### config.mk
export PLATFORM = asap7
export DESIGN_NAME = editor_campos
export DESIGN_NICKNAME = d
export VERILOG_FILES = /design/src/rtl/editor_campos.sv
export SDC_FILE = /design/constraint.sdc
export NUM_CORES = 1
export LEC_CHECK = 0
export ABC_CLOCK_PERIOD_IN_PS = 470
export BUFFER_PORTS_ARGS = -buffer_cell BUFx2_ASAP7_75t_R
export CORE_MARGIN = 1
export CORE_UTILIZATION = 52
export CORNER = TC
export CTS_CLUSTER_SIZE = 20
export DETAILED_ROUTE_END_ITERATION = 10
export PLACE_DENSITY = 0.79
export SLEW_MARGIN = 20
export SYNTH_ARGS = -nofsm -noshare
export SYNTH_HDL_FRONTEND = slang
export SYNTH_SLANG_ARGS = --single-unit
### constraint.sdc
# times in ps, capacitances in fF
create_clock -name CLK -period 470 [get_ports CLK]
set_input_delay 47 -clock CLK [delete_from_list [all_inputs] [get_ports CLK]]
set_output_delay 47 -clock CLK [all_outputs]
set_load 2 [all_outputs]
### src/rtl/editor_campos.sv
// editor_campos: push-button editor for RTC date/time/alarm fields.
// Navigates a ring of nine BCD fields, edits the selected value with
// range-aware BCD wrap, and hands the result to the RTC controller as a
// request/acknowledge write.
module editor_campos #(
  parameter int unsigned TIMEOUT_CYC = 32'd1000
) (
  input  logic       CLK,
  input  logic       RST,
  input  logic       BTN_UP,
  input  logic       BTN_DOWN,
  input  logic       BTN_LEFT,
  input  logic       BTN_RIGHT,
  input  logic       BTN_EDIT,
  input  logic [7:0] DIA_T,
  input  logic [7:0] MES_T,
  input  logic [7:0] ANO_T,
  input  logic [7:0] HORA_T,
  input  logic [7:0] MINUTO_T,
  input  logic [7:0] SEGUNDO_T,
  input  logic [7:0] HORAT_T,
  input  logic [7:0] MINUTOT_T,
  input  logic [7:0] SEGUNDOT_T,
  input  logic       WR_ACK,
  output logic [7:0] Puntero,
  output logic [7:0] DATO_W,
  output logic [7:0] DIR_W,
  output logic       WR_REQ,
  output logic       EDITANDO
);

  localparam int unsigned CW = 32;
  localparam int unsigned IW = 4;
  localparam logic [IW-1:0] LAST_IDX = IW'(8);

  typedef enum logic [1:0] {S_IDLE, S_NAV, S_EDIT, S_WRITE} state_t;

  state_t          state;
  logic [IW-1:0]   idx;
  logic [CW-1:0]   cnt;

  logic            any_btn;
  logic            timed_out;
  logic [7:0]      sel_raw;
  logic [7:0]      fmin;
  logic [7:0]      fmax;
  logic [7:0]      load_val;
  logic [7:0]      inc_val;
  logic [7:0]      dec_val;
  logic [IW-1:0]   next_idx;
  logic [IW-1:0]   prev_idx;

  // RTC register address of each ring position
  function automatic logic [7:0] field_addr(input logic [IW-1:0] i);
    case (i)
      4'd0:    return 8'h24;
      4'd1:    return 8'h25;
      4'd2:    return 8'h26;
      4'd3:    return 8'h23;
      4'd4:    return 8'h22;
      4'd5:    return 8'h21;
      4'd6:    return 8'h43;
      4'd7:    return 8'h42;
      default: return 8'h41;
    endcase
  endfunction

  // Field selection, range limits, load validation and BCD step values
  always_comb begin
    sel_raw  = SEGUNDOT_T;
    fmin     = 8'h00;
    fmax     = 8'h59;
    case (idx)
      4'd0:    begin sel_raw = DIA_T;     fmin = 8'h01; fmax = 8'h31; end
      4'd1:    begin sel_raw = MES_T;     fmin = 8'h01; fmax = 8'h12; end
      4'd2:    begin sel_raw = ANO_T;     fmax = 8'h99; end
      4'd3:    begin sel_raw = HORA_T;    fmax = 8'h23; end
      4'd4:    sel_raw = MINUTO_T;
      4'd5:    sel_raw = SEGUNDO_T;
      4'd6:    begin sel_raw = HORAT_T;   fmax = 8'h23; end
      4'd7:    sel_raw = MINUTOT_T;
      default: sel_raw = SEGUNDOT_T;
    endcase

    // Nibbles both <=9 makes hex ordering equal to decimal ordering
    if ((sel_raw[7:4] <= 4'd9) && (sel_raw[3:0] <= 4'd9) &&
        (sel_raw >= fmin) && (sel_raw <= fmax))
      load_val = sel_raw;
    else
      load_val = fmin;

    if (DATO_W == fmax)
      inc_val = fmin;
    else if (DATO_W[3:0] == 4'd9)
      inc_val = {DATO_W[7:4] + 4'd1, 4'd0};
    else
      inc_val = DATO_W + 8'd1;

    if (DATO_W == fmin)
      dec_val = fmax;
    else if (DATO_W[3:0] == 4'd0)
      dec_val = {DATO_W[7:4] - 4'd1, 4'd9};
    else
      dec_val = DATO_W - 8'd1;

    next_idx  = (idx == LAST_IDX) ? '0 : idx + IW'(1);
    prev_idx  = (idx == '0) ? LAST_IDX : idx - IW'(1);
    any_btn   = BTN_UP | BTN_DOWN | BTN_LEFT | BTN_RIGHT | BTN_EDIT;
    timed_out = (cnt == CW'(TIMEOUT_CYC - 32'd1));
  end

  // Editor FSM with registered outputs; priority EDIT > LEFT > RIGHT > UP > DOWN
  always_ff @(posedge CLK) begin
    if (RST) begin
      state    <= S_IDLE;
      idx      <= '0;
      cnt      <= '0;
      Puntero  <= 8'h00;
      DATO_W   <= 8'h00;
      DIR_W    <= 8'h00;
      WR_REQ   <= 1'b0;
      EDITANDO <= 1'b0;
    end else begin
      case (state)
        S_IDLE: begin
          if (any_btn) begin
            state   <= S_NAV;
            idx     <= '0;
            Puntero <= field_addr('0);
            cnt     <= '0;
          end
        end

        S_NAV: begin
          if (BTN_EDIT) begin
            state    <= S_EDIT;
            DATO_W   <= load_val;
            EDITANDO <= 1'b1;
            cnt      <= '0;
          end else if (BTN_LEFT) begin
            idx     <= prev_idx;
            Puntero <= field_addr(prev_idx);
            cnt     <= '0;
          end else if (BTN_RIGHT) begin
            idx     <= next_idx;
            Puntero <= field_addr(next_idx);
            cnt     <= '0;
          end else if (any_btn) begin
            cnt <= '0;
          end else if (timed_out) begin
            state   <= S_IDLE;
            Puntero <= 8'h00;
            cnt     <= '0;
          end else begin
            cnt <= cnt + CW'(1);
          end
        end

        S_EDIT: begin
          if (BTN_EDIT) begin
            state    <= S_WRITE;
            DIR_W    <= Puntero;
            WR_REQ   <= 1'b1;
            EDITANDO <= 1'b0;
            cnt      <= '0;
          end else if (BTN_LEFT) begin
            state    <= S_NAV;
            EDITANDO <= 1'b0;
            cnt      <= '0;
          end else if (BTN_RIGHT) begin
            cnt <= '0;
          end else if (BTN_UP) begin
            DATO_W <= inc_val;
            cnt    <= '0;
          end else if (BTN_DOWN) begin
            DATO_W <= dec_val;
            cnt    <= '0;
          end else if (timed_out) begin
            state    <= S_IDLE;
            Puntero  <= 8'h00;
            EDITANDO <= 1'b0;
            cnt      <= '0;
          end else begin
            cnt <= cnt + CW'(1);
          end
        end

        S_WRITE: begin
          if (WR_ACK) begin
            state  <= S_NAV;
            WR_REQ <= 1'b0;
            cnt    <= '0;
          end
        end

        default: begin
          state <= S_IDLE;
        end
      endcase
    end
  end

endmodule

==> flow_metrics.py <==
metrics = {
    "die": {
        "die_w_um": 14.0,
        "coreArea_um2": 142,
        "die_y_um": 14.0,
        "start_util_pct": 52.8,
        "dieArea_um2": 197,
        "placementRows": 44,
        "io_pins": 106,
    },
    "clock_tree": {
        "cts.htree.levels": 3,
        "cts_tree": "built",
        "cts.clk_slew.worst_paths_ps": 21,
        "cts_made_buffers": 9,
        "cts.sinks": 64,
        "insertion_delay_ps": 63,
        "cts-root-buf": "BUFx4",
        "cts_max_path_buffers": 2,
        "cts.repair.resized": 0,
    },
    "run_status": {
        "run_status": "complete, no violations",
    },
    "layout": {
        "multiInputGateArea_um2": 51.1,
        "layout.cells.most_common_list": "BUFx2 (107), DFFHQNx1 (64), AND3x1 (63)",
        "num_antenna_cells": 0,
        "fin_area_um2": 87.2,
        "regArea_um2": 18.7,
        "areaGrowthSynthToFinish_pct": 16.0,
        "drive_above_1_share_pct": 42.6,
        "final_nets": 832,
        "post-route-util_pct": 61.2,
        "stdcell_count": 844,
        "final_common_cell": "BUFx2",
        "num-fill-cells": 780,
    },
    "worst_setup_path": {
        "cp_data_required_time_ps": 521,
        "cp_max_fo": 5,
        "cp-startpoint": "cnt[9]",
        "path_class": "reg2reg",
        "r2r_cells": 10,
        "max_stage_delay_ps": 60,
        "worstSetupStartpointType": "flop",
        "crit_end": "cnt[31]",
        "reg2reg_from": "cnt[9]",
        "crit_path_end_kind": "flop",
        "r2r_slack_ps": 14,
        "cp_cell_sequence": "OR5x1, OR4x1, OR3x1, OR2x2, OR4x1, OR5x1, OR3x1, OR2x2, XOR2x2, AND2x4",
        "timing.rr.end": "cnt[31]",
        "cp.arrival_ps": 506,
        "cp_slowest_cell": "DFFHQNx1",
    },
    "detailed_routing": {
        "wl_per_cell_um": 1.99,
        "drt_wl_total_mm": 1.68,
        "drt_iter0_drc": 117,
        "vias_per_cell": 7.51,
        "num_vias": 6337,
        "drc": 0,
        "drtAntennaViolNets": 0,
        "drtPass1Iterations": 4,
    },
    "yosys": {
        "async_reset_ff_share_pct": 0,
        "syn_inst": 647,
        "synth_fp_nets": 727,
        "yosysSeqAreaShare_pct": 24.8,
        "synth_top_area_cell": "DFFHQNx1",
        "syn_avg_cell_area_um2": 0.116,
        "synth_area_leaders": "DFFHQNx1 (25%), AND3x1 (7.3%), AND2x2 (5.9%)",
        "ys_types": 36,
        "synth_warnings": 1,
        "synthesis.area_um2": 75.2,
        "yosys.area.top_type_share_pct": 24.8,
        "ys_ff_latch": 64,
        "synthFlopType": "DFFHQNx1",
    },
    "sta": {
        "hold_slack_ps": 9.52,
        "fin_ws_ps": 14.3,
        "finalCritPeriodShare_pct": 97.0,
        "rsz0062_at_grt": "false",
        "period_minus_slack_ps": 456,
        "hold_viol_final": 0,
        "drv_slew": 0,
        "slew_headroom_pct": 59.2,
        "tightest_slew_ps": 131,
        "fmax_mhz": 2190,
        "tns_ps": 0,
        "setup_viol": 0,
        "finClkSkew_ps": 4.27,
    },
    "place": {
        "routabilityCongestion": 0.557,
        "place_hpwl_mm": 1.31,
        "pre_cts_ws_ps": 1.86,
        "dp_cells": 828,
        "dpl-instance-area_um2": 85.2,
        "io_buffers": 105,
    },
    "global_routing": {
        "overflow": 0,
        "grt_pass1_vias": 5986,
        "grt_pass1_wl_mm": 2.75,
        "grt_max_degree": 34,
        "gr-usage-all-layers_pct": 10.6,
    },
    "pwr": {
        "p_clk_share_pct": 26.7,
        "leakage_nw": 84.1,
        "p_sw_uw": 152,
        "p_int_uw": 335,
        "pwr-share-comb_pct": 37.0,
        "switching_share_pct": 31.2,
        "p_seq_share_pct": 36.2,
        "p_per_area_mw_per_mm2": 5580,
        "ir_drop_mv": 1.52,
        "finalPower_uw": 487,
    },
    "worst_hold_path": {
        "hold_start": "RST",
        "hold_path.class": "in2reg",
    },
    "job": {
        "cap_violations": 0,
    },
}
[layout make-up]
cell class | instances | area share [%]
sequential | 64 | 21.4
clock buffer | 14 | 2.09
multi-input combinational | 490 | 58.6
inverter | 48 | 2.41
tap | 88 | 2.94
timing repair buffer | 139 | 12.5
clock inverter | 1 | 0.0836
[worst max-delay path, delay by kind of cell, from the launching register on]
kind	cells	cell delay (ps)
xor+xnor	1	35
flops	1	60
simple gates	9	348
[kinds of logic (layout without fill, tap and decap cells)]
| family | after synthesis | in the layout | synth area share (%) |
|---|---|---|---|
| AOI/OAI and AO/OA | 176 | 176 | 26.9 |
| and+or+nand+nor | 281 | 281 | 34.1 |
| xor gates and xnor gates | 31 | 31 | 6.61 |
| DFF | 64 | 64 | 24.8 |
| buffers and inverters | 93 | 202 | 7.18 |
| adders and majority gates | 2 | 2 | 0.349 |
[how the worst min path moves through the flow]
| stage | end | slack [ps] | cells after the start |
|---|---|---|---|
| CTS | EDITANDO | 9 | 2 |
| global route | EDITANDO | 8 | 2 |
| global placement | Puntero[4] | 54 | 1 |
| finish | EDITANDO | 10 | 2 |
| detailed placement | Puntero[4] | 54 | 1 |
| floorplan | Puntero[3] | 52 | 1 |
[what timing repair did]
action	4_1_cts	5_1_grt
setup buffers	0	1
setup endpoints to repair	0	2
hold buffers	0	0
hold endpoints to repair	0	0
[power by group through the flow]
stage | Sequential (mW) | Clock (mW) | Combinational [mW]
5_1_grt | 0.177 | 0.137 | 0.188
4_1_cts | 0.176 | 0.132 | 0.179
6_report | 0.176 | 0.130 | 0.180
2_1_floorplan | 0.179 | 0 | 0.151
3_3_place_gp | 0.183 | 0 | 0.177
3_5_place_dp | 0.183 | 0 | 0.179
[flip-flops by register name, indices dropped and copies added, names as in the netlist]
register and flops:
EDITANDO 1, WR_REQ 1, DATO_W 8, cnt 32
state 2, DIR_W 8, idx 4, Puntero 8
[Yosys cell counts, types with 4 or more instances]
library cell  instances
DFFHQNx1             64
AND3x1               63
AND2x2               51
NAND2x1              50
AO21x1               49
INVx1                48
BUFx2                44
OA21x2               31
NOR2x1               30
OR3x1                28
OA211x2              27
OR2x2                16
XOR2x2               16
XNOR2x2              15
AND4x1               14
AO32x1               14
AOI21x1              14
OR4x1                14
AO22x1               10
OAI21x1               8
AND5x1                6
AO221x1               6
OR5x1                 4
[routing by layer]
| layer | up-vias | wire length, um | track usage [%] |
|---|---|---|---|
| M2 | 3325 | 646 | 24.9 |
| M5 | 0 | 58 | 3.06 |
| M7 | - | 0 | 0 |
| M6 | 0 | 0 | 0 |
| M4 | 73 | 181 | 3.48 |
| M3 | 417 | 794 | 20.3 |
| M1 | 2522 | - | - |
No activity file was read; power rests on OpenSTA's default activity.
